### config.mk
export PLATFORM = asap7
export DESIGN_NAME = vfd_refresh_sched
export DESIGN_NICKNAME = d
export VERILOG_FILES = /design/src/rtl/vfd_pkg.sv /design/src/rtl/vfd_gcp_gen.sv /design/src/rtl/vfd_refresh_sched.sv
export SDC_FILE = /design/constraint.sdc
export NUM_CORES = 1
export LEC_CHECK = 0
export CORE_MARGIN = 1
export CORE_UTILIZATION = 45
export CORNER = WC
export CTS_BUF_LIST = BUFx4_ASAP7_75t_R
export CTS_CLUSTER_DIAMETER = 30
export DETAILED_ROUTE_END_ITERATION = 8
export DONT_BUFFER_PORTS = 1
export PLACE_DENSITY_LB_ADDON = 0.2
export RECOVER_POWER = 50
export SLEW_MARGIN = 20
export SYNTH_ARGS = -nofsm -noshare
export SYNTH_HDL_FRONTEND = slang
export SYNTH_SLANG_ARGS = --single-unit
### constraint.sdc
# times in ps, capacitances in fF
create_clock -name clk_i -period 640 [get_ports clk_i]
set_input_delay 128 -clock clk_i [delete_from_list [all_inputs] [get_ports clk_i]]
set_output_delay 128 -clock clk_i [all_outputs]
set_load 1 [all_outputs]
### src/rtl/vfd_pkg.sv
// Shared types and constants for the VFD grid-refresh scheduler.
//   - vfd_state_e : refresh FSM states
//   - GCP_COUNT / GCP_THRESH : bit indices inside the shift window where GCP fires
//   - NUM_GRIDS_DEF / SHIFT_BITS_DEF : default geometry of the MN15439A panel
package vfd_pkg;

  typedef enum logic [2:0] {
    StIdle,
    StBlank,
    StLatch,
    StUnblank,
    StShift,
    StHold
  } vfd_state_e;

  localparam int unsigned NUM_GRIDS_DEF  = 52;
  localparam int unsigned SHIFT_BITS_DEF = 288;

  localparam int unsigned GCP_COUNT = 6;
  // Grayscale slice boundaries, in ascending order so dimming keeps the first N.
  localparam logic [8:0] GCP_THRESH [GCP_COUNT] = '{
    9'd72, 9'd144, 9'd192, 9'd216, 9'd240, 9'd256
  };

endpackage

### src/rtl/vfd_gcp_gen.sv
// Gradient control pulse generator.
// Fires a one-cycle GCP whenever the shift window reaches one of the grayscale
// thresholds. With VFD_DIM_EN defined, only the first bright_i thresholds fire.
// Ports:
//   bit_idx_i  : current serial bit index
//   shift_en_i : high while the serializer is shifting
//   bright_i   : brightness level, 0..7 (only with VFD_DIM_EN)
//   gcp_o      : gradient control pulse
module vfd_gcp_gen
  import vfd_pkg::*;
(
  input  logic [8:0] bit_idx_i,
  input  logic       shift_en_i,
`ifdef VFD_DIM_EN
  input  logic [2:0] bright_i,
`endif
  output logic       gcp_o
);

  int unsigned lim;

  always_comb begin
`ifdef VFD_DIM_EN
    // Levels 6 and 7 both enable every threshold.
    lim = int'(bright_i);
`else
    lim = GCP_COUNT;
`endif
    gcp_o = 1'b0;
    for (int unsigned k = 0; k < GCP_COUNT; k++) begin
      if (shift_en_i && (bit_idx_i == GCP_THRESH[k]) && (k < lim)) begin
        gcp_o = 1'b1;
      end
    end
  end

endmodule

### src/rtl/vfd_refresh_sched.sv
// Grid-refresh scheduler for the MN15439A VFD path.
// Sequences one grid period (BLANK, LATCH, UNBLANK, SHIFT, HOLD), steps the grid
// number, emits GCP pulses and swaps the displayed GRAM bank only at frame
// boundaries. Optional dimming is compiled in with the VFD_DIM_EN macro.
// Ports:
//   clk_i, rst_ni   : clock, synchronous active-low reset
//   en_i            : refresh enable, sampled only at a period boundary
//   swap_req_i      : host finished the back bank (one-cycle pulse)
//   bright_i        : brightness 0..7 (only with VFD_DIM_EN)
//   swap_ack_o      : pulse when bank_sel_o toggles
//   bank_sel_o      : GRAM bank currently displayed
//   blk_o, lat_o    : display blanking, serial latch
//   shift_en_o      : gates the Tri-SPI clock
//   bit_idx_o       : serial bit index while shifting, else 0
//   grid_num_o      : grid being loaded in this period
//   gcp_o           : gradient control pulse
//   frame_start_o   : pulse when the grid number wraps to 0
module vfd_refresh_sched
  import vfd_pkg::*;
#(
  parameter int unsigned CLK_PER_GRID = 3840,
  parameter int unsigned NUM_GRIDS    = NUM_GRIDS_DEF,
  parameter int unsigned SHIFT_BITS   = SHIFT_BITS_DEF,
  parameter int unsigned LAT_LEN      = 5
) (
  input  logic       clk_i,
  input  logic       rst_ni,
  input  logic       en_i,
  input  logic       swap_req_i,
`ifdef VFD_DIM_EN
  input  logic [2:0] bright_i,
`endif
  output logic       swap_ack_o,
  output logic       bank_sel_o,
  output logic       blk_o,
  output logic       lat_o,
  output logic       shift_en_o,
  output logic [8:0] bit_idx_o,
  output logic [5:0] grid_num_o,
  output logic       gcp_o,
  output logic       frame_start_o
);

  localparam int unsigned CntW       = $clog2(CLK_PER_GRID);
  localparam int unsigned ShiftStart = LAT_LEN + 2;
  localparam int unsigned ShiftEnd   = LAT_LEN + 1 + SHIFT_BITS;

  if (CLK_PER_GRID < LAT_LEN + SHIFT_BITS + 3) begin : g_bad_period
    $fatal(1, "vfd_refresh_sched: CLK_PER_GRID too short for LAT_LEN + SHIFT_BITS + 3");
  end

  vfd_state_e      state_q, state_d;
  logic [CntW-1:0] cnt_q, cnt_d;
  logic [5:0]      grid_q, grid_d;
  logic            bank_q, bank_d;
  logic            pend_q, pend_d;
  logic            last_cnt;
  logic            enter_blank;
  logic            frame_start;
  logic            swap_ack;

  assign last_cnt = (cnt_q == CntW'(CLK_PER_GRID - 1));

  always_comb begin
    state_d     = state_q;
    cnt_d       = cnt_q;
    grid_d      = grid_q;
    enter_blank = 1'b0;
    if (state_q != StIdle) begin
      cnt_d = last_cnt ? '0 : cnt_q + CntW'(1);
    end
    unique case (state_q)
      StIdle: begin
        // Resume on the held grid number; no increment.
        if (en_i) begin
          state_d     = StBlank;
          enter_blank = 1'b1;
        end
      end
      StBlank:   state_d = StLatch;
      StLatch:   if (cnt_q == CntW'(LAT_LEN)) state_d = StUnblank;
      StUnblank: state_d = StShift;
      StShift:   if (cnt_q == CntW'(ShiftEnd)) state_d = StHold;
      StHold: begin
        if (last_cnt) begin
          if (en_i) begin
            state_d     = StBlank;
            enter_blank = 1'b1;
            grid_d      = (grid_q == 6'(NUM_GRIDS - 1)) ? '0 : grid_q + 6'd1;
          end else begin
            state_d = StIdle;
          end
        end
      end
      default: state_d = StIdle;
    endcase
  end

  // The boundary cycle is the BLANK of grid 0; a request arriving in that very
  // cycle still swaps, so the ack path is combinational from swap_req_i.
  assign frame_start = (state_q == StBlank) && (grid_q == '0);
  assign swap_ack    = frame_start && (pend_q || swap_req_i);
  assign pend_d      = (pend_q || swap_req_i) && !swap_ack;
  assign bank_d      = bank_q ^ swap_ack;

`ifdef VFD_DIM_EN
  logic [2:0] bright_q;

  always_ff @(posedge clk_i) begin
    if (!rst_ni) begin
      bright_q <= '0;
    end else if (enter_blank) begin
      bright_q <= bright_i;
    end
  end
`endif

  always_ff @(posedge clk_i) begin
    if (!rst_ni) begin
      state_q <= StIdle;
      cnt_q   <= '0;
      grid_q  <= '0;
      bank_q  <= 1'b0;
      pend_q  <= 1'b0;
    end else begin
      state_q <= state_d;
      cnt_q   <= cnt_d;
      grid_q  <= grid_d;
      bank_q  <= bank_d;
      pend_q  <= pend_d;
    end
  end

  assign blk_o         = (state_q == StBlank) || (state_q == StLatch) || (state_q == StUnblank);
  assign lat_o         = (state_q == StLatch);
  assign shift_en_o    = (state_q == StShift);
  assign bit_idx_o     = shift_en_o ? 9'(cnt_q - CntW'(ShiftStart)) : '0;
  assign grid_num_o    = grid_q;
  assign frame_start_o = frame_start;
  assign swap_ack_o    = swap_ack;
  assign bank_sel_o    = bank_q ^ swap_ack;

  vfd_gcp_gen u_gcp_gen (
    .bit_idx_i  (bit_idx_o),
    .shift_en_i (shift_en_o),
`ifdef VFD_DIM_EN
    .bright_i   (bright_q),
`endif
    .gcp_o      (gcp_o)
  );

endmodule

After elaboration in Yosys (flattened, before gate mapping)
Index checks and enable logic that the tools add are counted.
{"block": "word_totals", "ff_bits": 23, "in_bits": 4, "out_inout_bits": 22, "wordCells": 61}
{"block": "classes", "add_sub_neg": 3, "n_eq_ne": 19, "muxes": 15, "n_bitwise": 1, "n_reduce_logical": 18}
{"op": "equality test 9 x 8 -> 1 bit (second input constant)", "n": 4}
{"op": "one-hot mux 3 bit (6 select lines)", "n": 1}
{"op": "adder 12 x 1 -> 12 bit (second input constant)", "n": 1}
{"op": "equality test 12 bit (second input constant)", "n": 1}
{"op": "equality test 12 x 3 -> 1 bit (second input constant)", "n": 1}
{"op": "equality test 12 x 9 -> 1 bit (second input constant)", "n": 1}
{"op": "2-to-1 mux 12 bit", "n": 1}
{"op": "2-to-1 mux 3 bit", "n": 4}
{"op": "equality test 9 x 7 -> 1 bit (second input constant)", "n": 1}
{"op": "equality test 9 bit (second input constant)", "n": 1}
{"op": "logical AND 1 bit", "n": 9}
{"op": "2-to-1 mux 9 bit", "n": 1}
{"op": "subtractor 9 x 3 -> 9 bit (second input constant)", "n": 1}
{"op": "2-to-1 mux 1 bit", "n": 7}
{"op": "adder 6 x 1 -> 6 bit (second input constant)", "n": 1}
{"op": "equality test 3 x 2 -> 1 bit (second input constant)", "n": 2}
{"op": "equality test 3 bit (second input constant)", "n": 2}
{"op": "equality test 6 bit (second input constant)", "n": 1}
{"op": "zero test 6 bit", "n": 1}
{"op": "2-to-1 mux 6 bit", "n": 1}
{"op": "inequality test 2 x 1 -> 1 bit (second input constant)", "n": 2}
{"op": "inequality test 2 bit (second input constant)", "n": 2}
{"op": "AND reduction 4 bit", "n": 1}
{"op": "equality test 3 x 1 -> 1 bit (second input constant)", "n": 1}
{"op": "other kinds (6)", "n": 8}

Depth between registers and ports, before layout
{"block": "depth", "word_depth": 10, "ltp_mapped": 8, "ltp_nobuf": 5}

By module
A second synthesis with hierarchy kept.
{"block": "hier_totals", "cells_unflattened": 189, "area_unflattened_um2": 22.264}
{"module": "vfd_refresh_sched", "n_inst": 1, "cells_each": 174, "area_each_um2": 20.835, "seq_area_each_um2": 6.707}
{"module": "vfd_gcp_gen", "n_inst": 1, "cells_each": 15, "area_each_um2": 1.429, "seq_area_each_um2": 0.000}

Least setup slack after synthesis
OpenSTA, ideal clock, no wires.
{"block": "synth_path", "path_kind": "register to output", "startpoint": "reg state_q[1]", "endpoint": "out gcp_o", "t_arrival_ps": 373.2, "path_slack_ps": 138.8, "stages_incl_launch_ff": 7, "path_buffers": 1, "path_cell_list": "DFFHQNx1 NAND2x1 OR2x2 BUFx2 INVx1 OA31x2 AND4x1"}
{"block": "synth_via", "elab_chain_cells": 10}
{"element": "from (decl)", "line": "vfd_refresh_sched.sv:52", "text": "vfd_state_e state_q, state_d;"}
{"element": "from (signal assigned)", "line": "vfd_refresh_sched.sv:120", "text": "state_q <= StIdle;"}
{"element": "from (signal assigned)", "line": "vfd_refresh_sched.sv:126", "text": "state_q <= state_d;"}
{"element": "equality test 3 bit (*)", "line": "vfd_refresh_sched.sv:136", "text": "assign shift_en_o = (state_q == StShift);"}
{"element": "net shift_en_o", "line": "vfd_refresh_sched.sv:37", "text": "output logic shift_en_o,"}
{"element": "2-to-1 mux 9 bit", "line": "vfd_refresh_sched.sv:137", "text": "assign bit_idx_o = shift_en_o ? 9'(cnt_q - CntW'(ShiftStart)) : '0;"}
{"element": "equality test 9 x 7 -> 1 bit", "line": "vfd_gcp_gen.sv:31", "text": "if (shift_en_i && (bit_idx_i == GCP_THRESH[k]) && (k < lim)) begin"}
{"element": "logical AND 1 bit", "line": "vfd_gcp_gen.sv:31"}
{"element": "2-to-1 mux 1 bit (5 in a row)", "line": "vfd_gcp_gen.sv:31"}
{"element": "2-to-1 mux 1 bit (*)", "line": "vfd_gcp_gen.sv:31"}
{"element": "to (decl)", "line": "vfd_refresh_sched.sv:40", "text": "output logic gcp_o,"}
Mark *: on every way through the listed nets, which the timed path passes. The rest lies on a longest branch.

Final worst setup path
{"block": "layout_path", "startpoint": "reg cnt_q[0]", "endpoint": "out gcp_o"}
{"block": "layout_via", "elab_chain_cells": 10}
{"element": "from (decl)", "line": "vfd_refresh_sched.sv:53", "text": "logic [CntW-1:0] cnt_q, cnt_d;"}
{"element": "from (signal assigned)", "line": "vfd_refresh_sched.sv:127", "text": "cnt_q <= cnt_d;"}
{"element": "subtractor 9 x 3 -> 9 bit (*)", "line": "vfd_refresh_sched.sv:137"}
{"element": "2-to-1 mux 9 bit (*)", "line": "vfd_refresh_sched.sv:137"}
{"element": "equality test 9 x 7 -> 1 bit", "line": "vfd_gcp_gen.sv:31"}
{"element": "logical AND 1 bit", "line": "vfd_gcp_gen.sv:31"}
{"element": "2-to-1 mux 1 bit (5 in a row)", "line": "vfd_gcp_gen.sv:31"}
{"element": "2-to-1 mux 1 bit (*)", "line": "vfd_gcp_gen.sv:31"}
Every way passes the cells marked *; elsewhere a longest branch is shown, timed or not.

==> impl.org <==
** Floorplanning
- DIE AREA :: between 80 and 90 um2
- Measured along the y axis, the die boundary spans 9.417 um.
- From left edge to right edge, the die measures around 9.4 um.
- Row cnt :: 27
- The floorplan step defined a core boundary enclosing 53.54 um2.
- Initial cell density of the core :: 0.4624
- Pin placement for this block handled 26 I/O pins.

** Outcome
- The flow ran to the end, and the final reports show no timing, DRC or antenna violations.

** Power and ir drop
- Power per cell area :: between 4000 and 5000 nW/um2
- After layout, the design draws a total of roughly 0.11 mW.
- Leak :: 332.2 nW
- Max rail drop VDD :: ~1100 uV

** Place
- Detailed placer's ending HPWL :: 322.7 um
- Final RePlAce weighted congestion :: 0.5666
- Buffers placed on the I/O ports in this run total 0.

** GRT
- Entering global routing, the biggest net connects 25 pins.
- Via count of the first global-routing pass :: 1632
- The first global-routing pass estimated 718 um of wire.
- Overall overflow remaining after global route :: 0
- Total track usage :: 0.06136

** Cells and area
- In the final layout, the share of cells above drive strength 1 is 0.2663.
- # fillers :: 295
- Compared with the post-synthesis result, the final layout area differs by 1.825%.
- 0 antenna diodes ended up in the layout.
- Net count, final :: slightly above 200
- The library cells used most frequently in the layout, excluding fill and tap cells, are INVx1, DFFHQNx1, AND3x1, NAND2x1, OR3x1.
- Leaving out fill and tap cells, the most frequent cell in the layout is INVx1.

** Clock tree
- Deepest level of the CTS H-tree :: 1
- Clock slew at the register clock pins of the worst setup and hold paths :: 42 ps
- Clock tree synthesis selected as its root buffer the cell BUFx4.
- Buffer levels on the longest clock path :: 2
- CTS buffer count :: 3
- CTS tree :: built
- # Post-CTS Setup Buffers :: 0
- Clk sinks :: 23
- Worst skew pair latency :: 78 ps

** STA
- Unrepaired setup endpoints after global routing :: false
- Max_slew headroom :: 0.5031
- The total count of hold-check failures in the final report is 0.
- Counting I/O delays and the setup requirement, the final critical path takes just over 600 ps.
- Setup violations remaining at the end of the flow were counted as 0.
- Fin Clk Skew :: 5.622 ps
- Top achievable clock speed :: approximately 1.6 GHz
- In the final timing run, aggregate negative setup slack is 0 ps.
- Dividing the final minimum period by the clock period gives 0.9717.
- Worst Max-Slew Pin Slew :: 159.0 ps
- Max Transition Viols Final :: 0

** Synth
- Leading cell types by total area after synthesis :: DFFHQNx1, AND3x1, OR3x1, XNOR2x2, NAND2x1
- Number of register bits inferred by synthesis :: 23
- Syn_nets :: 216
- Dominant cell type by area after synthesis :: DFFHQNx1
- For this run, the number of Yosys warnings is 1.
- Fraction of post-synthesis cell area in the top cell type by area :: 0.2709
- For this run, the register share of the synthesized area comes to 0.2709.
- Mean area per synthesized cell :: 0.1168 um2
- Synthesis instantiated 26 different standard cells from the library.
- Combined area of all synthesized cells :: roughly 25 um2
- Synthesis produced a netlist whose cell count is 212.

** Drt
- Detailed Route Iter0 Violations :: 21
- After detailed routing, the average wire length per cell comes to 1.715 um.
- Vias post-DR :: between 1500 and 2000
- DR pass1 iterations :: 4
- The final layout contains routed wiring with a total length of 434 um.
- M3 layer wire length in the routed design :: 213 um
- WL M2 :: 168 um
- In the routed design, unresolved DRC markers number 0.
- The detail route stage leaves a number of antenna-violating nets equal to 0.
- In the routed layout, each cell is associated on average with a via count of 6.897.
- M4 WL post-DR :: 34 um

** Worst setup path
- Kind of start point of the critical path :: register
- Worst setup slack for register-to-register paths :: 102 ps
- Critical path required time :: 512 ps
- Slowest cell on crit path :: DFFHQNx1
- Arrival @ worst endpoint :: between 400 and 500 ps
- The worst setup path is of the reg -> out kind.
- The number of buffers and inverters on the critical path is 0.
- Cell Chain, Critical Path :: OA31x2 -> XNOR2x2 -> OR4x1 -> OA211x2 -> AND4x1
- In this run the worst path has a maximum fanout of 8.
- Grouping stages by cell kind, the critical path spends the most delay in compound AO/OA/AOI/OAI gates.
- For this run, the slowest stage of the critical path takes about 130 ps.
- Kind of end point of the critical path :: primary output

** Worst hold path
- Path category of the worst min-delay check :: in -> reg

** Flow run
- Max Cap Violations :: 0
-- worst register-to-register path: cells and delay by family (launching register included) --
family / cells / stage delay [ps]
simple gates: 4 / 342
flops: 1 / 125
compound gates: 1 / 72
-- power by group --
part / internal, mW / switching [mW] / total (mW)
combinational: 0.0227 / 0.0199 / 0.0429
clock: 0.00729 / 0.0109 / 0.0182
sequential: 0.0407 / 0.00663 / 0.0474
total: 0.0707 / 0.0375 / 0.109
-- logic make-up after synthesis --
kind of cell,after synthesis,share of synthesized area
simple gates,98,0.3763
buf+inv,43,0.1101
compound gates,36,0.1649
flops,23,0.2709
xor+xnor,12,0.07774
-- registers in the layout, indices dropped and copies added, names as in the netlist --
signal	count
state_q	3
grid_num_o	6
pend_q	1
bank_q	1
cnt_q	12
-- final timing paths --
kind,start,to,cells past startpoint
min reg2reg,grid_num_o[1],grid_num_o[1],2
max,cnt_q[0],gcp_o,5
max reg2reg,cnt_q[0],grid_num_o[5],5
min,rst_ni,grid_num_o[3],1
-- cell usage after synthesis, drive strengths merged --
library cell and number:
AND4 10, AO32 2, AND3 19, OR3 15, AND2 13, OR5 1, NOR3 4, OA211 7
AOI21 5, XNOR2 8, AND5 1, NAND2 14, OR2 3, NAND3 1, XOR2 4, OA22 1
NOR2 5, AO21 8, OR4 12, OA21 8, INV 24, OAI21 3, OA31 2, DFFHQN 23
BUF 19
-- metal layers --
metal / vias to the layer above / GRT usage / share of wire
M1: 705 / - / -
M2: 915 / 0.1427 / 0.39
M3: 103 / 0.1195 / 0.49
M4: 22 / 0.01816 / 0.078
M5: 0 / 0.01607 / 0.039
M6: 0 / 0 / 0
M7: - / 0 / 0
-- cell type report --
type	instances	area, um2	area share
Clock buffer	3	0.3062	0.01215
Sequential cell	23	6.707	0.2660
Inverter	24	1.050	0.04164
Multi-Input combinational cell	146	15.34	0.6084
Clock inverter	1	0.08748	0.003470
Tap cell	54	1.575	0.06246
Timing Repair Buffer	2	0.1458	0.005784
-- what timing repair did --
item / 4_1_cts / 5_1_grt
gates resized for setup: 0 / 1
setup endpoints to repair: 0 / 1
hold buffers: 0 / 0
endpoints found under the hold margin: 0 / 0
-- stage by stage --
stage	cells	instance area, um2	hold WS [ps]	utilization	setup WS [ps]
after floorplan	212	24.76	102.6	-	138.8
after global placement	249	24.80	106.6	0.4632	102.6
after detailed placement	249	24.80	108.5	0.4632	96.64
after CTS	253	25.19	41.98	0.4706	7.505
after global routing	253	25.21	40.28	0.4709	7.845
final	253	25.21	43.66	0.4709	18.11
Note: power is estimated with default switching activity, not from simulation.
